Note: the PDK is modified. The flow below ran on IHP SG13G2 with a modified .lib file, in which the cells' delays, pin capacitances and power were randomly rescaled. The results are therefore not those of the original IHP SG13G2. The other PDK files (.lef, .gds, wire RC) are unchanged.

`src/rtl/id_ex_stage.sv`:
```
// ID/EX pipeline register with operand forwarding, capture-time register-file
// bypass and load-use hazard detection. Feeds the execute ALU directly.
module id_ex_stage #(
    parameter int unsigned N = 32,
    parameter int unsigned R = 4
) (
    input  logic         clk,
    input  logic         rst,
    input  logic         id_valid,
    input  logic [3:0]   id_opcode,
    input  logic [R-1:0] id_rs1,
    input  logic [R-1:0] id_rs2,
    input  logic [R-1:0] id_rd,
    input  logic [N-1:0] id_rd1,
    input  logic [N-1:0] id_rd2,
    input  logic         id_use_imm,
    input  logic [N-1:0] id_imm,
    input  logic         id_reg_write,
    input  logic         id_mem_read,
    input  logic         flush,
    input  logic         exm_reg_write,
    input  logic [R-1:0] exm_rd,
    input  logic [N-1:0] exm_result,
    input  logic         wb_reg_write,
    input  logic [R-1:0] wb_rd,
    input  logic [N-1:0] wb_data,
    output logic         stall,
    output logic         ex_valid,
    output logic [3:0]   ex_opcode,
    output logic [R-1:0] ex_rd,
    output logic         ex_reg_write,
    output logic         ex_mem_read,
    output logic [N-1:0] ex_operandA,
    output logic [N-1:0] ex_operandB
);

    // Unused ALU code: a bubble produces a zero result.
    localparam logic [3:0] OPC_BUBBLE = 4'b1111;

    logic         valid_q,     valid_d;
    logic [3:0]   opcode_q,    opcode_d;
    logic [R-1:0] rs1_q,       rs1_d;
    logic [R-1:0] rs2_q,       rs2_d;
    logic [R-1:0] rd_q,        rd_d;
    logic         use_imm_q,   use_imm_d;
    logic         reg_write_q, reg_write_d;
    logic         mem_read_q,  mem_read_d;
    logic [N-1:0] a_raw_q,     a_raw_d;
    logic [N-1:0] b_raw_q,     b_raw_d;

    // Load in EX whose destination is read by the decode instruction.
    always_comb begin
        stall = id_valid & valid_q & mem_read_q & (rd_q != '0) & ~flush &
                ((id_rs1 == rd_q) | (~id_use_imm & (id_rs2 == rd_q)));
    end

    // Next EX contents: bubble unless a live, unstalled, unflushed instruction.
    always_comb begin
        valid_d     = 1'b0;
        opcode_d    = OPC_BUBBLE;
        rs1_d       = '0;
        rs2_d       = '0;
        rd_d        = '0;
        use_imm_d   = 1'b0;
        reg_write_d = 1'b0;
        mem_read_d  = 1'b0;
        a_raw_d     = '0;
        b_raw_d     = '0;
        if (id_valid && !flush && !stall) begin
            valid_d     = 1'b1;
            opcode_d    = id_opcode;
            rs1_d       = id_rs1;
            rs2_d       = id_rs2;
            rd_d        = id_rd;
            use_imm_d   = id_use_imm;
            reg_write_d = id_reg_write;
            mem_read_d  = id_mem_read;
            a_raw_d     = (wb_reg_write && wb_rd == id_rs1 && id_rs1 != '0) ? wb_data : id_rd1;
            if (id_use_imm) begin
                b_raw_d = id_imm;
            end else begin
                b_raw_d = (wb_reg_write && wb_rd == id_rs2 && id_rs2 != '0) ? wb_data : id_rd2;
            end
        end
    end

    always_ff @(posedge clk) begin
        if (rst) begin
            valid_q     <= 1'b0;
            opcode_q    <= OPC_BUBBLE;
            rs1_q       <= '0;
            rs2_q       <= '0;
            rd_q        <= '0;
            use_imm_q   <= 1'b0;
            reg_write_q <= 1'b0;
            mem_read_q  <= 1'b0;
            a_raw_q     <= '0;
            b_raw_q     <= '0;
        end else begin
            valid_q     <= valid_d;
            opcode_q    <= opcode_d;
            rs1_q       <= rs1_d;
            rs2_q       <= rs2_d;
            rd_q        <= rd_d;
            use_imm_q   <= use_imm_d;
            reg_write_q <= reg_write_d;
            mem_read_q  <= mem_read_d;
            a_raw_q     <= a_raw_d;
            b_raw_q     <= b_raw_d;
        end
    end

    // EX/MEM result beats MEM/WB data; r0 is never forwarded.
    always_comb begin
        ex_operandA = '0;
        ex_operandB = '0;
        if (valid_q) begin
            if (exm_reg_write && exm_rd == rs1_q && rs1_q != '0) begin
                ex_operandA = exm_result;
            end else if (wb_reg_write && wb_rd == rs1_q && rs1_q != '0) begin
                ex_operandA = wb_data;
            end else begin
                ex_operandA = a_raw_q;
            end
            if (use_imm_q) begin
                ex_operandB = b_raw_q;
            end else if (exm_reg_write && exm_rd == rs2_q && rs2_q != '0) begin
                ex_operandB = exm_result;
            end else if (wb_reg_write && wb_rd == rs2_q && rs2_q != '0) begin
                ex_operandB = wb_data;
            end else begin
                ex_operandB = b_raw_q;
            end
        end
    end

    assign ex_valid     = valid_q;
    assign ex_opcode    = opcode_q;
    assign ex_rd        = rd_q;
    assign ex_reg_write = reg_write_q;
    assign ex_mem_read  = mem_read_q;

endmodule

```
`config.mk`:
```
export PLATFORM = ihp-sg13g2
export DESIGN_NAME = id_ex_stage
export DESIGN_NICKNAME = d
export VERILOG_FILES = /design/src/rtl/id_ex_stage.sv
export SDC_FILE = /design/constraint.sdc
export NUM_CORES = 1
export LEC_CHECK = 0
export BUFFER_PORTS_ARGS = -buffer_cell sg13g2_buf_2
export CAP_MARGIN = 10
export CORE_ASPECT_RATIO = 0.9
export CORE_MARGIN = 22
export CORE_UTILIZATION = 35
export CTS_CLUSTER_DIAMETER = 120
export DETAILED_ROUTE_END_ITERATION = 10
export LIB_FILES = /design/modified/sg13g2_stdcell_typ_1p20V_25C.lib
export SLEW_MARGIN = 20
export SYNTH_ARGS = -nofsm -noshare
export SYNTH_HDL_FRONTEND = slang
export SYNTH_SLANG_ARGS = --single-unit
```
`constraint.sdc`:
```
create_clock -name clk -period 1.7 [get_ports clk]
set_input_delay 0.085 -clock clk [delete_from_list [all_inputs] [get_ports clk]]
set_output_delay 0.085 -clock clk [all_outputs]
set_load 0.05 [all_outputs]
```
`ihp-sg13g2_excerpts/config.mk`:
```
# From ihp-sg13g2/config.mk (excerpt)
# The design's config.mk overrides what is set with ?=.
export DONT_USE_CELLS += \
sg13g2_lgcp_1 \
sg13g2_sighold \
sg13g2_slgcp_1 \
sg13g2_dfrbp_2
export IO_PLACER_V ?= Metal2
export IO_PLACER_H ?= Metal3
export MIN_ROUTING_LAYER    ?= Metal2
export MAX_ROUTING_LAYER    ?= Metal5
```
`ihp-sg13g2_excerpts/tech.lef`:
```
# From ihp-sg13g2/lef/sg13g2_tech.lef (excerpt)
LAYER Metal1
  TYPE ROUTING ;
  DIRECTION HORIZONTAL ;
  PITCH 0.42 ;
  WIDTH 0.16 ;
END Metal1
LAYER Metal2
  TYPE ROUTING ;
  DIRECTION VERTICAL ;
  PITCH 0.48 ;
  WIDTH 0.20 ;
END Metal2
LAYER Metal3
  TYPE ROUTING ;
  DIRECTION HORIZONTAL ;
  PITCH 0.42 ;
  WIDTH 0.20 ;
END Metal3
LAYER Metal4
  TYPE ROUTING ;
  DIRECTION VERTICAL ;
  PITCH 0.48 ;
  WIDTH 0.20 ;
END Metal4
LAYER Metal5
  TYPE ROUTING ;
  DIRECTION HORIZONTAL ;
  PITCH 0.42 ;
  WIDTH 0.20 ;
END Metal5
# From ihp-sg13g2/lef/sg13g2_stdcell.lef (excerpt)
SITE CoreSite
  CLASS CORE ;
  SIZE 0.48 BY 3.78 ;
END CoreSite
```
`ihp-sg13g2_excerpts/setRC.tcl`:
```
# From ihp-sg13g2/setRC.tcl (excerpt)
# Resistance in kohm and capacitance in pF, per um of wire. Final timing uses extracted values instead.
set_layer_rc -layer Metal2 -resistance 2.53519E-03 -capacitance 1.69121E-04
set_layer_rc -layer Metal3 -resistance 1.54329E-03 -capacitance 1.82832E-04
set_layer_rc -layer Metal4 -resistance 6.31424E-04 -capacitance 1.66454E-04
set_layer_rc -layer Metal5 -resistance 6.84051E-04 -capacitance 8.57431E-05
set_wire_rc -signal -resistance 2.07259E-03 -capacitance 1.73072E-04
set_wire_rc -clock -resistance 2.48603E-03 -capacitance 1.44812E-04
```
`ihp-sg13g2_excerpts/modified/cells.lib`:
```
/* modified .lib: these are not the original PDK's values */
/* Excerpt of the modified library that the flow read. Cells: for some kinds of gate, the type with
   the most instances after synthesis of run 1. It also covers part of the worst setup path after
   synthesis of run 1. Some of that path's arcs have their delay table, with only the index points
   near the path's slews and loads. Of an arc's conditions, only those that set its delay on the
   path are kept. Further tables are examples, with their first few index points only. Everything
   else is left out. */
/* /design/modified/sg13g2_stdcell_typ_1p20V_25C.lib (modified) */
library (sg13g2_stdcell_typ_1p20V_25C) {
  delay_model : table_lookup;
  capacitive_load_unit (1,pf);
  leakage_power_unit : "1pW";
  time_unit : "1ns";
  voltage_unit : "1V";
  input_threshold_pct_fall : 50;
  input_threshold_pct_rise : 50;
  nom_voltage : 1.2;
  output_threshold_pct_fall : 50;
  output_threshold_pct_rise : 50;
  slew_lower_threshold_pct_fall : 20;
  slew_lower_threshold_pct_rise : 20;
  slew_upper_threshold_pct_fall : 80;
  slew_upper_threshold_pct_rise : 80;
  power_lut_template (POWER_7x7ds1) {
    variable_1 : input_transition_time;
    variable_2 : total_output_net_capacitance;
  }
  lu_table_template (TIMING_DELAY_7x7ds1) {
    variable_1 : input_net_transition;
    variable_2 : total_output_net_capacitance;
  }
  power_lut_template (passive_POWER_7x1ds1) {
    variable_1 : input_transition_time;
  }
  cell (sg13g2_a21oi_1) {
    area : 9.072;
    cell_leakage_power : 50.3699;
    pin (Y) {
      direction : "output";
      function : "!((A1*A2)+B1)";
      max_capacitance : 0.3;
      internal_power () {
        related_pin : "B1";
        rise_power (POWER_7x7ds1) {
          index_1 ("0.0186, 0.0966, 0.174");
          index_2 ("0.001, 0.0234, 0.039");
          values ( \
            "0.00125672, 0.00150747, 0.00148434", \
            "0.00122341, 0.00136801, 0.00139492", \
            "0.00130971, 0.00132511, 0.00135845" \
          );
        }
      }
    }
    pin (A1) {
      direction : "input";
      capacitance : 0.00343587;
    }
    pin (A2) {
      direction : "input";
      capacitance : 0.00347642;
    }
    pin (B1) {
      direction : "input";
      capacitance : 0.00328125;
    }
  }
  cell (sg13g2_a221oi_1) {
    area : 14.5152;
    pin (Y) {
      direction : "output";
      function : "!((A1*A2)+(B1*B2)+C1)";
      max_capacitance : 0.3;
      timing () {
        related_pin : "B1";
        timing_sense : negative_unate;
        timing_type : combinational;
        when : "(A1 * !A2 * B2 * !C1)";
        cell_rise (TIMING_DELAY_7x7ds1) {
          index_1 ("0.0186, 0.0966, 0.174");
          index_2 ("0.039, 0.0648");
          values ( \
            "0.516207, 0.786525", \
            "0.552281, 0.823335", \
            "0.583595, 0.855066" \
          );
        }
      }
    }
    pin (A1) {
      direction : "input";
      capacitance : 0.00338187;
    }
    pin (A2) {
      direction : "input";
      capacitance : 0.00342282;
    }
    pin (B1) {
      direction : "input";
      capacitance : 0.00333396;
    }
    pin (B2) {
      direction : "input";
      capacitance : 0.00344347;
    }
    pin (C1) {
      direction : "input";
      capacitance : 0.00325573;
    }
  }
  cell (sg13g2_and3_1) {
    area : 12.7008;
    cell_leakage_power : 60.1314;
    pin (X) {
      direction : "output";
      function : "(A*B*C)";
      max_capacitance : 0.3;
      timing () {
        related_pin : "A";
        timing_sense : positive_unate;
        timing_type : combinational;
        cell_rise (TIMING_DELAY_7x7ds1) {
          index_1 ("0.0186, 0.0966");
          index_2 ("0.001, 0.0234, 0.039");
          values ( \
            "0.0881024, 0.162198, 0.205282", \
            "0.119266, 0.193862, 0.237228" \
          );
        }
      }
    }
    pin (A) {
      direction : "input";
      capacitance : 0.00332179;
    }
    pin (B) {
      direction : "input";
      capacitance : 0.00329388;
    }
    pin (C) {
      direction : "input";
      capacitance : 0.00330445;
    }
  }
  cell (sg13g2_buf_1) {
    area : 7.2576;
    cell_leakage_power : 89.3568;
    pin (X) {
      direction : "output";
      function : "A";
      max_capacitance : 0.3;
    }
    pin (A) {
      direction : "input";
      capacitance : 0.00332718;
    }
  }
  cell (sg13g2_buf_8) {
    area : 23.5872;
    pin (X) {
      direction : "output";
      function : "A";
      max_capacitance : 2.4;
      timing () {
        related_pin : "A";
        timing_sense : positive_unate;
        timing_type : combinational;
        cell_fall (TIMING_DELAY_7x7ds1) {
          index_1 ("0.0186, 0.0966, 0.174");
          index_2 ("0.001, 0.1872, 0.312");
          values ( \
            "0.0800618, 0.163302, 0.208664", \
            "0.127251, 0.212028, 0.257466", \
            "0.15867, 0.246195, 0.291652" \
          );
        }
      }
    }
    pin (A) {
      direction : "input";
      capacitance : 0.0125917;
    }
  }
  cell (sg13g2_dfrbpq_1) {
    area : 48.9888;
    cell_leakage_power : 245.048;
    pin (Q) {
      direction : "output";
      function : "IQ";
      max_capacitance : 0.3;
      timing () {
        related_pin : "CLK";
        timing_sense : non_unate;
        timing_type : rising_edge;
        cell_rise (TIMING_DELAY_7x7ds1) {
          index_1 ("0.0186, 0.0966");
          index_2 ("0.001, 0.0234");
          values ( \
            "0.259478, 0.367783", \
            "0.321846, 0.431105" \
          );
        }
      }
    }
    pin (CLK) {
      direction : "input";
      capacitance : 0.00418222;
      internal_power () {
        rise_power (passive_POWER_7x1ds1) {
          index_1 ("0.0186, 0.0966");
          values ( \
            "0.00806416, 0.00778216" \
          );
        }
      }
    }
    pin (D) {
      direction : "input";
      capacitance : 0.00214363;
    }
    pin (RESET_B) {
      direction : "input";
      capacitance : 0.00768086;
    }
    ff (IQ,IQN) {
      clear : "RESET_B'";
      clocked_on : "CLK";
      next_state : "D";
    }
  }
  cell (sg13g2_inv_1) {
    area : 5.4432;
    cell_leakage_power : 41.5821;
    pin (Y) {
      direction : "output";
      function : "!(A)";
      max_capacitance : 0.3;
      timing () {
        related_pin : "A";
        timing_sense : negative_unate;
        timing_type : combinational;
        cell_rise (TIMING_DELAY_7x7ds1) {
          index_1 ("0.0186, 0.0966, 0.174");
          index_2 ("0.001, 0.0234, 0.039");
          values ( \
            "0.0341374, 0.140929, 0.212707", \
            "0.0661234, 0.211449, 0.286088", \
            "0.0821024, 0.26731, 0.350653" \
          );
        }
      }
    }
    pin (A) {
      direction : "input";
      capacitance : 0.00364166;
    }
  }
  cell (sg13g2_nand2_1) {
    area : 7.2576;
    cell_leakage_power : 37.373;
    pin (Y) {
      direction : "output";
      function : "!(A*B)";
      max_capacitance : 0.3;
      internal_power () {
        related_pin : "B";
        rise_power (POWER_7x7ds1) {
          index_1 ("0.0186, 0.0966");
          index_2 ("0.001, 0.0234");
          values ( \
            "0.0017647, 0.00189817", \
            "0.00162669, 0.00177502" \
          );
        }
      }
    }
    pin (A) {
      direction : "input";
      capacitance : 0.00317452;
    }
    pin (B) {
      direction : "input";
      capacitance : 0.00327593;
    }
  }
  cell (sg13g2_nand3_1) {
    area : 9.072;
    pin (Y) {
      direction : "output";
      function : "!(A*B*C)";
      max_capacitance : 0.3;
      timing () {
        related_pin : "B";
        timing_sense : negative_unate;
        timing_type : combinational;
        cell_fall (TIMING_DELAY_7x7ds1) {
          index_1 ("0.0966, 0.174");
          index_2 ("0.001, 0.0234, 0.039");
          values ( \
            "0.0816799, 0.229757, 0.326031", \
            "0.09933, 0.262249, 0.360204" \
          );
        }
      }
    }
    pin (A) {
      direction : "input";
      capacitance : 0.00316775;
    }
    pin (B) {
      direction : "input";
      capacitance : 0.00331044;
    }
    pin (C) {
      direction : "input";
      capacitance : 0.00327709;
    }
  }
  cell (sg13g2_nor2_2) {
    area : 10.8864;
    pin (Y) {
      direction : "output";
      function : "!(A+B)";
      max_capacitance : 0.3;
      timing () {
        related_pin : "B";
        timing_sense : negative_unate;
        timing_type : combinational;
        cell_fall (TIMING_DELAY_7x7ds1) {
          index_1 ("0.0966, 0.174, 0.3294, 0.6408");
          index_2 ("0.039, 0.0648");
          values ( \
            "0.152122, 0.197302", \
            "0.196691, 0.250703", \
            "0.262078, 0.333325", \
            "0.357658, 0.454719" \
          );
        }
      }
    }
    pin (A) {
      direction : "input";
      capacitance : 0.00713808;
    }
    pin (B) {
      direction : "input";
      capacitance : 0.00689331;
    }
  }
  cell (sg13g2_nor3_1) {
    area : 9.072;
    cell_leakage_power : 46.5912;
    pin (Y) {
      direction : "output";
      function : "!(A+B+C)";
      max_capacitance : 0.3;
    }
    pin (A) {
      direction : "input";
      capacitance : 0.00370351;
    }
    pin (B) {
      direction : "input";
      capacitance : 0.00371738;
    }
    pin (C) {
      direction : "input";
      capacitance : 0.00356547;
    }
  }
  cell (sg13g2_nor4_2) {
    area : 21.7728;
    pin (Y) {
      direction : "output";
      function : "!(A+B+C+D)";
      max_capacitance : 0.6;
      timing () {
        related_pin : "B";
        timing_sense : negative_unate;
        timing_type : combinational;
        cell_rise (TIMING_DELAY_7x7ds1) {
          index_1 ("0.0186, 0.0966");
          index_2 ("0.001, 0.0468");
          values ( \
            "0.147899, 0.529881", \
            "0.183163, 0.566992" \
          );
        }
      }
    }
    pin (A) {
      direction : "input";
      capacitance : 0.00708342;
    }
    pin (B) {
      direction : "input";
      capacitance : 0.00703211;
    }
    pin (C) {
      direction : "input";
      capacitance : 0.00697663;
    }
    pin (D) {
      direction : "input";
      capacitance : 0.00680678;
    }
  }
  cell (sg13g2_o21ai_1) {
    area : 9.072;
    cell_leakage_power : 98.7792;
    pin (Y) {
      direction : "output";
      function : "!((A1+A2)*B1)";
      max_capacitance : 0.3;
      timing () {
        related_pin : "A1";
        timing_sense : negative_unate;
        timing_type : combinational;
        cell_rise (TIMING_DELAY_7x7ds1) {
          index_1 ("0.0186, 0.0966");
          index_2 ("0.001, 0.0234");
          values ( \
            "0.0735256, 0.24599", \
            "0.104883, 0.281635" \
          );
        }
      }
    }
    pin (A1) {
      direction : "input";
      capacitance : 0.00374242;
    }
    pin (A2) {
      direction : "input";
      capacitance : 0.00370807;
    }
    pin (B1) {
      direction : "input";
      capacitance : 0.00356269;
    }
  }
  cell (sg13g2_or2_1) {
    area : 9.072;
    cell_leakage_power : 74.6817;
    pin (X) {
      direction : "output";
      function : "(A+B)";
      max_capacitance : 0.3;
      timing () {
        related_pin : "A";
        timing_sense : positive_unate;
        timing_type : combinational;
        cell_rise (TIMING_DELAY_7x7ds1) {
          index_1 ("0.0186, 0.0966");
          index_2 ("0.001, 0.0234");
          values ( \
            "0.0631307, 0.137022", \
            "0.104754, 0.179231" \
          );
        }
      }
    }
    pin (A) {
      direction : "input";
      capacitance : 0.00249344;
    }
    pin (B) {
      direction : "input";
      capacitance : 0.00232009;
    }
  }
  cell (sg13g2_tiehi) {
    area : 7.2576;
    cell_leakage_power : 24.9684;
    pin (L_HI) {
      direction : "output";
      function : "1";
    }
  }
  cell (sg13g2_xnor2_1) {
    area : 14.5152;
    pin (Y) {
      direction : "output";
      function : "!(A^B)";
      max_capacitance : 0.3;
      timing () {
        related_pin : "B";
        timing_sense : positive_unate;
        timing_type : combinational;
        when : "A";
        cell_rise (TIMING_DELAY_7x7ds1) {
          index_1 ("0.0966, 0.174, 0.3294");
          index_2 ("0.001, 0.0234, 0.039");
          values ( \
            "0.1515, 0.25468, 0.319921", \
            "0.183735, 0.288265, 0.353819", \
            "0.229268, 0.337568, 0.402806" \
          );
        }
      }
    }
    pin (A) {
      direction : "input";
      capacitance : 0.00567801;
    }
    pin (B) {
      direction : "input";
      capacitance : 0.00513919;
    }
  }
  cell (sg13g2_xor2_1) {
    area : 14.5152;
    cell_leakage_power : 109.042;
    pin (X) {
      direction : "output";
      function : "(A^B)";
      max_capacitance : 0.3;
    }
    pin (A) {
      direction : "input";
      capacitance : 0.00580272;
    }
    pin (B) {
      direction : "input";
      capacitance : 0.00518697;
    }
  }
}
```
# results with the modified .lib
# The excerpt's cells in the synthesized netlist of run 1
# cell n area_um2
set synth_cell_usage {}
lappend synth_cell_usage {a21oi_1 164 1487.8}
lappend synth_cell_usage {inv_1 116 631.4}
lappend synth_cell_usage {nand2_1 100 725.8}
lappend synth_cell_usage {dfrbpq_1 84 4115.1}
lappend synth_cell_usage {o21ai_1 68 616.9}
lappend synth_cell_usage {a221oi_1 64 929.0}
lappend synth_cell_usage {nor3_1 36 326.6}
lappend synth_cell_usage {buf_1 29 210.5}
lappend synth_cell_usage {buf_8 14 330.2}
lappend synth_cell_usage {xor2_1 14 203.2}
lappend synth_cell_usage {xnor2_1 12 174.2}
lappend synth_cell_usage {or2_1 6 54.4}
lappend synth_cell_usage {and3_1 4 50.8}
lappend synth_cell_usage {nand3_1 3 27.2}
lappend synth_cell_usage {nor4_2 2 43.5}
lappend synth_cell_usage {nor2_2 1 10.9}
lappend synth_cell_usage {tiehi 1 7.3}
lappend synth_cell_usage {{types not in the excerpt (10)} 101 956.2}
lappend synth_cell_usage {total 819 10900.9}

# Worst setup path after synthesis of run 1, arc by arc
# No wires, ideal clock.
dict set report synth_launch {
  path_type {reg2out}
  launch_clock_arrival_ns 0.0000
}
# cell pins edge_in_out input_transition_ns load_pF cell_delay_ns
set synth_path_arcs {}
lappend synth_path_arcs {dfrbpq_1 {CLK to Q} {rise to rise} 0.0000 0.0129 0.3022}
lappend synth_path_arcs {xnor2_1 {B to Y} {rise to rise} 0.1046 0.0034 0.1660}
lappend synth_path_arcs {nand3_1 {B to Y} {rise to fall} 0.1091 0.0070 0.1252}
lappend synth_path_arcs {nor4_2 {B to Y} {fall to rise} 0.0932 0.0105 0.2610}
lappend synth_path_arcs {nor2_2 {B to Y} {rise to fall} 0.2175 0.0438 0.2260}
lappend synth_path_arcs {buf_8 {A to X} {fall to fall} 0.1604 0.0334 0.1683}
lappend synth_path_arcs {a221oi_1 {B1 to Y} {fall to rise} 0.0424 0.0500 0.6426}
dict set report synth_path_end {
  arrival_time_ns 1.8912
  required_ns 1.6150
  path_slack_ns -0.2762
}

# results with the modified .lib
==> results.py, run 1 <==
metrics = {
    "timing": {
        "fin_tns_setup_ns": -42.16,
        "worst_slew_pin_slew_ns": 0.379,
        "clock_skew_ns": 0.0111,
        "holdWs_ns": 0.131,
        "grt_setup_unrepaired": "yes",
        "period_minus_slack_ns": 2.54,
        "drv_fanout": 1,
        "relSlewSlack": 0.849,
        "setup_viol": 140,
        "final_max_slew_viol_count": 0,
        "final.setup.worst_slack_ns": -0.835,
        "fmax_mhz": 394,
        "finalHoldViolCount": 0,
        "min_period_over_period": 1.49,
    },
    "worst_setup_path": {
        "start_kind": "register",
        "regToRegSetupSlack_ns": -0.17,
        "critPathRequiredTime_ns": 1.62,
        "cp-end-kind": "primary output",
        "worstPathMaxFanout": 8,
        "worstSetupPathType": "register to primary output",
        "critPathArrivalTime_ns": 2.45,
    },
    "clock_tree": {
        "cts-root-buf": "buf_8",
        "cts_tree": "built",
        "htreeDepth": 4,
        "cts_buffers": 17,
        "clock-sinks": 84,
        "insertion_delay_ns": 0.49,
        "cts.clk_slew.worst_paths_ns": 0.05,
        "cts_max_path_buffers": 2,
    },
    "run_status": {
        "violations": "fanout limit, setup timing",
        "status": "finished, violations left",
    },
    "power_and_ir_drop": {
        "p_sw_w": 0.00148,
        "p_leak_nw": 469,
        "peakVddDrop_v": 0.00461,
        "p_sw_frac": 0.300,
        "seqPwrFrac": 0.409,
        "internal_power_w": 0.00344,
        "comb_power_share": 0.183,
        "power_w": 0.00491,
        "pwr-share-clk": 0.408,
        "power_density_nw_per_um2": 237,
    },
    "layout": {
        "drive_gt1_frac": 0.406,
        "syn2layout_area_growth_pct": 90.4,
        "n_antenna_cell": 0,
        "final_net_count": 1625,
        "stdcell_area_um2": 20800,
    },
    "logic_synthesis": {
        "synthesis.area_um2": 10900,
        "ys_ff_latch": 84,
        "syn_inst": 819,
        "yosysMostFrequentCell": "a21oi_1",
        "synthTopCellsByArea": "dfrbpq_1 (38%), a21oi_1 (14%), a221oi_1 (8.5%)",
        "yosysTopAreaCell": "dfrbpq_1",
        "yosysSeqAreaShare": 0.377,
        "ys.flop_type": "dfrbpq_1",
        "syn_area_per_cell_um2": 13.3,
        "yosysWarnings": 1,
        "ys_types": 27,
        "synth_common_cells": "a21oi_1 (164), inv_1 (116), nand2_1 (100)",
        "yosys.area.top_type_share": 0.377,
    },
    "placement": {
        "dpl_cell_area_um2": 15200,
        "portBuffers": 268,
        "place_congestion": 0.579,
        "hpwl_mm": 30.6,
        "pre_cts_ws_ns": -0.511,
    },
    "detailed_routing": {
        "drc": 0,
        "wl_per_cell_um": 30.2,
        "ant_nets": 0,
        "viasPerCell": 5.66,
        "drtPass1Iterations": 4,
        "dr_total_vias": 8174,
        "routed_wl_mm": 43.6,
        "drtIter0Drc": 546,
    },
    "global_route": {
        "grt_pass1_wl_mm": 62.1,
        "antenna_found_initial": 0,
        "grt-ovfl-total": 0,
        "grt_pass1_vias": 8067,
        "grt_usage": 0.116,
        "grt_max_degree": 17,
    },
    "floorplan": {
        "die_area_um2": 48600,
        "coreArea_um2": 30900,
        "start_util": 0.353,
        "chipWidth_um": 230,
        "tap_cells": 0,
        "ios": 269,
        "row_count": 44,
        "die_height_um": 211,
    },
    "job": {
        "maxCapViolCount": 0,
    },
    "worst_hold_path": {
        "hold_class": "input port to register",
    },
}
-- what timing repair did --
item	CTS	global route
hold buffers	146	0
endpoints found under the hold margin	82	0
cloned	0	0
endpoints found under the setup margin	148	150
pin swaps	50	77
setup buffers	8	10
resized for setup	218	65
-- final cells by class --
| type | count | area, µm² |
|---|---|---|
| Tie cell | 84 | 610 |
| Inverter | 116 | 637 |
| Sequential cell | 84 | 4140 |
| Clock buffer | 32 | 880 |
| Timing Repair Buffer | 588 | 8380 |
| Fill cell | 1430 | 10100 |
| Multi-Input combinational cell | 541 | 6110 |
-- cells by family after synthesis --
group / Yosys count / synth area share
other: 1 / 0.000666
AOI/OAI and AO/OA: 296 / 0.278
and+or+nand+nor: 219 / 0.168
DFF: 84 / 0.377
xor gates and xnor gates: 26 / 0.0346
buffers and inverters: 193 / 0.141
-- path summary, 6_finish.rpt --
| kind | startpoint | to | cells past startpoint |
|---|---|---|---|
| setup / recovery | rs2_q[2] | ex_operandB[20] | 9 |
| hold / removal | id_use_imm | b_raw_q[23] | 3 |
| setup reg to reg | ex_rd[2] | b_raw_q[5] | 9 |
| hold reg to reg | ex_mem_read | ex_valid | 7 |
-- cell usage in the layout (no fill, tap or decap), drive strengths merged, types with 4 or more instances in the layout --
cell,synthesis,final
a21oi,164,164
a221oi,64,64
and3,4,4
buf,77,474
dfrbpq,84,84
dlygate4sd3,0,146
inv,116,116
nand2,100,100
nand2b,36,36
nor2,22,22
nor3,36,36
o21ai,68,68
or2,6,6
tiehi,1,84
xnor2,12,12
xor2,14,14
-- state kept, by name (all words and copies together), names as in the netlist --
signal and cells:
ex_valid 1, rs2_q 4, ex_opcode 4, ex_rd 4, rs1_q 4, ex_mem_read 1, a_raw_q 32, use_imm_q 1
b_raw_q 32, ex_reg_write 1
-- metrics by stage --
| stage | instances | utilization |
|---|---|---|
| 6_report | 1445 | 0.672 |
| 3_3_place_gp | 1249 | 0.492 |
| 2_1_floorplan | 902 | - |
| 5_1_grt | 1445 | 0.672 |
| 4_1_cts | 1436 | 0.654 |
| 3_5_place_dp | 1250 | 0.492 |
-- power groups by stage --
stage | registers, W | clock network [W] | logic [W]
after detailed placement | 0.00203 | 0 | 0.000609
after CTS | 0.00201 | 0.00204 | 0.000843
after global placement | 0.00203 | 0 | 0.000599
after floorplan | 0.00204 | 0 | 0.000313
final | 0.00201 | 0.00201 | 0.000901
after global routing | 0.00201 | 0.00212 | 0.000965
-- critical path: stages, from the launching register on --
cell and delay (ns):
dfrbpq_1 0.35, nor2_1 0.15, a21oi_2 0.12, buf_2 0.22, buf_4 0.19, buf_8 0.13, nor3_2 0.19, a21oi_2 0.08
a221oi_1 0.26, buf_2 0.27
-- layer usage --
layer / track usage / share of wire / vias up / routed length (µm)
Metal1: - / - / 4003 / -
Metal2: 0.286 / 0.50 / 3728 / 21800
Metal3: 0.175 / 0.42 / 441 / 18300
Metal4: 0.0145 / 0.080 / 2 / 3500
Metal5: 0 / 0 / - / 0
No activity file was read; power rests on OpenSTA's default activity.
==> inputs of run 2 (changes only) <==
CTS_CLUSTER_DIAMETER = not set   (was 120)
clock period = 2.05 ns   (was 1.7 ns; I/O delays follow)
# results with the modified .lib
==> run 2 against run 1 <==
Net effect:
- the run still ends with fanout limit, setup timing unresolved
- critical path depth did not move
- cell area shrank 4.5%
- hold slack improved by 0.070 ns
- core utilization shrank 3.0 points
- largest power group unchanged
- clock power is 18% lower
- flip-flop and latch count is the same
- global-route usage hardly changed
- via count shrank 1.5%
==> results.py, run 2 (same netlist as run 1, synthesis figures left out) <==
metrics = {
    "global_route": {
        "grtUsagemetal4": 0.0158,
        "metal2_usage": 0.276,
        "grt-ovfl-total": 0,
        "grt_pass1_wl_mm": 62.3,
        "grt_pass1_vias": 8114,
        "grt_max_degree": 17,
        "metal3_usage": 0.182,
        "grt_usage": 0.116,
        "antenna_found_initial": 0,
        "busiest_layer": "Metal2",
    },
    "floorplan": {
        "die_area_um2": 48600,
        "chipWidth_um": 230,
        "die_height_um": 211,
        "row_count": 44,
        "tap_cells": 0,
        "coreArea_um2": 30900,
        "start_util": 0.353,
        "ios": 269,
    },
    "detailed_routing": {
        "drc": 0,
        "wl_per_cell_um": 30.6,
        "ant_nets": 0,
        "drtIter0Drc": 609,
        "routedLengthmetal2_mm": 21.2,
        "viasPerCell": 5.70,
        "wl_metal4_mm": 2.82,
        "wl_metal3_mm": 19.1,
        "dr_total_vias": 8055,
        "drtPass1Iterations": 4,
        "routed_wl_mm": 43.1,
    },
    "placement": {
        "hpwl_mm": 29.9,
        "portBuffers": 268,
        "pre_cts_ws_ns": -0.0152,
        "place_congestion": 0.616,
        "place_inst": 1216,
    },
    "layout": {
        "stdcell_count": 1412,
        "utilization": 0.642,
        "n_antenna_cell": 0,
        "reg_top3": "a_raw_q x32, b_raw_q x32",
        "final_net_count": 1595,
        "syn2layout_area_growth_pct": 81.8,
        "drive_gt1_frac": 0.365,
        "final_common_cell": "buf_2",
        "final_cell_mix": "buf_2 (254), dlygate4sd3_1 (147), inv_1 (116), nand2_1 (94), a21oi_2 (86)",
    },
    "worst_setup_path": {
        "start_kind": "register",
        "critPathRequiredTime_ns": 1.95,
        "worstSetupPathType": "register to primary output",
        "worstPathMaxFanout": 7,
        "critPathArrivalTime_ns": 2.40,
        "reg2reg_depth": 8,
        "cp-end-kind": "primary output",
    },
    "clock_tree": {
        "cts_buffers": 17,
        "cts-root-buf": "buf_8",
        "insertion_delay_ns": 0.48,
        "cts.clk_slew.worst_paths_ns": 0.05,
        "htreeDepth": 4,
        "cts_max_path_buffers": 2,
        "clock-sinks": 84,
        "cts_tree": "built",
    },
    "timing": {
        "final_max_slew_viol_count": 0,
        "drv_fanout": 1,
        "period_minus_slack_ns": 2.51,
        "worst_slew_pin_slew_ns": 0.323,
        "final.setup.worst_slack_ns": -0.455,
        "clock_skew_ns": 0.00639,
        "setup_viol": 64,
        "finalHoldViolCount": 0,
        "min_period_over_period": 1.22,
        "holdWs_ns": 0.201,
        "fmax_mhz": 399,
        "grt_setup_unrepaired": "yes",
        "relSlewSlack": 0.871,
    },
    "power_and_ir_drop": {
        "p_leak_nw": 484,
        "peakVddDrop_v": 0.00725,
        "power_w": 0.00400,
        "power_density_nw_per_um2": 202,
    },
    "worst_hold_path": {
        "whs_path_depth": 6,
        "hold_class": "input port to register",
    },
    "run_status": {
        "status": "finished, violations left",
        "violations": "fanout limit, setup timing",
    },
    "job": {
        "maxCapViolCount": 0,
    },
}
==> run 2: final timing paths <==
check                     from              end  slack [ns]
hold / removal    wb_reg_write       a_raw_q[0]        0.20
setup / recovery      rs2_q[0]  ex_operandB[12]       -0.46
hold reg to reg    ex_mem_read       a_raw_q[0]        1.02
setup reg to reg      ex_rd[2]      b_raw_q[23]        0.13
==> run 2: per-layer routing <==
| metal | vias to the layer above | share of wire |
|---|---|---|
| Metal1 | 3941 | - |
| Metal2 | 3744 | 0.49 |
| Metal3 | 364 | 0.44 |
| Metal4 | 6 | 0.065 |
| Metal5 | - | 0.00056 |
==> run 2: critical path, cell delays in order, from the launching register on <==
cell and delay, ns:
dfrbpq_2 0.34, xnor2_1 0.19, nand4_1 0.11, buf_4 0.21, or2_2 0.17, buf_8 0.15, buf_8 0.12, a21oi_2 0.07
a221oi_1 0.28, buf_4 0.28
==> run 2: area by class of cell <==
cell class                      instances  area [µm²]
Multi-Input combinational cell        541        5890
Inverter                              116         631
Clock buffer                           29         858
Sequential cell                        84        4130
Tie cell                               84         610
Timing Repair Buffer                  558        7700
Fill cell                            1457       11100
==> run 2: where the power goes <==
part	total, W	internal, W	switching [W]
Clock	0.00165	0.000882	0.000768
Combinational	0.000679	0.000276	0.000403
Sequential	0.00167	0.00165	0.0000195
==> run 2: timing repair <==
action,4_1_cts,5_1_grt
endpoints found under the setup margin,69,101
hold endpoints to repair,82,0
setup buffers,18,3
gates resized for setup,244,35
hold buffers,147,0
pin swaps,91,25
==> run 2: metrics by stage <==
step	setup TNS [ns]	instance area (µm²)
2_1_floorplan	0	11500
3_3_place_gp	0	14400
3_5_place_dp	-0.0152	14400
4_1_cts	-16.97	19500
5_1_grt	-24.71	19800
6_report	-16.10	19800
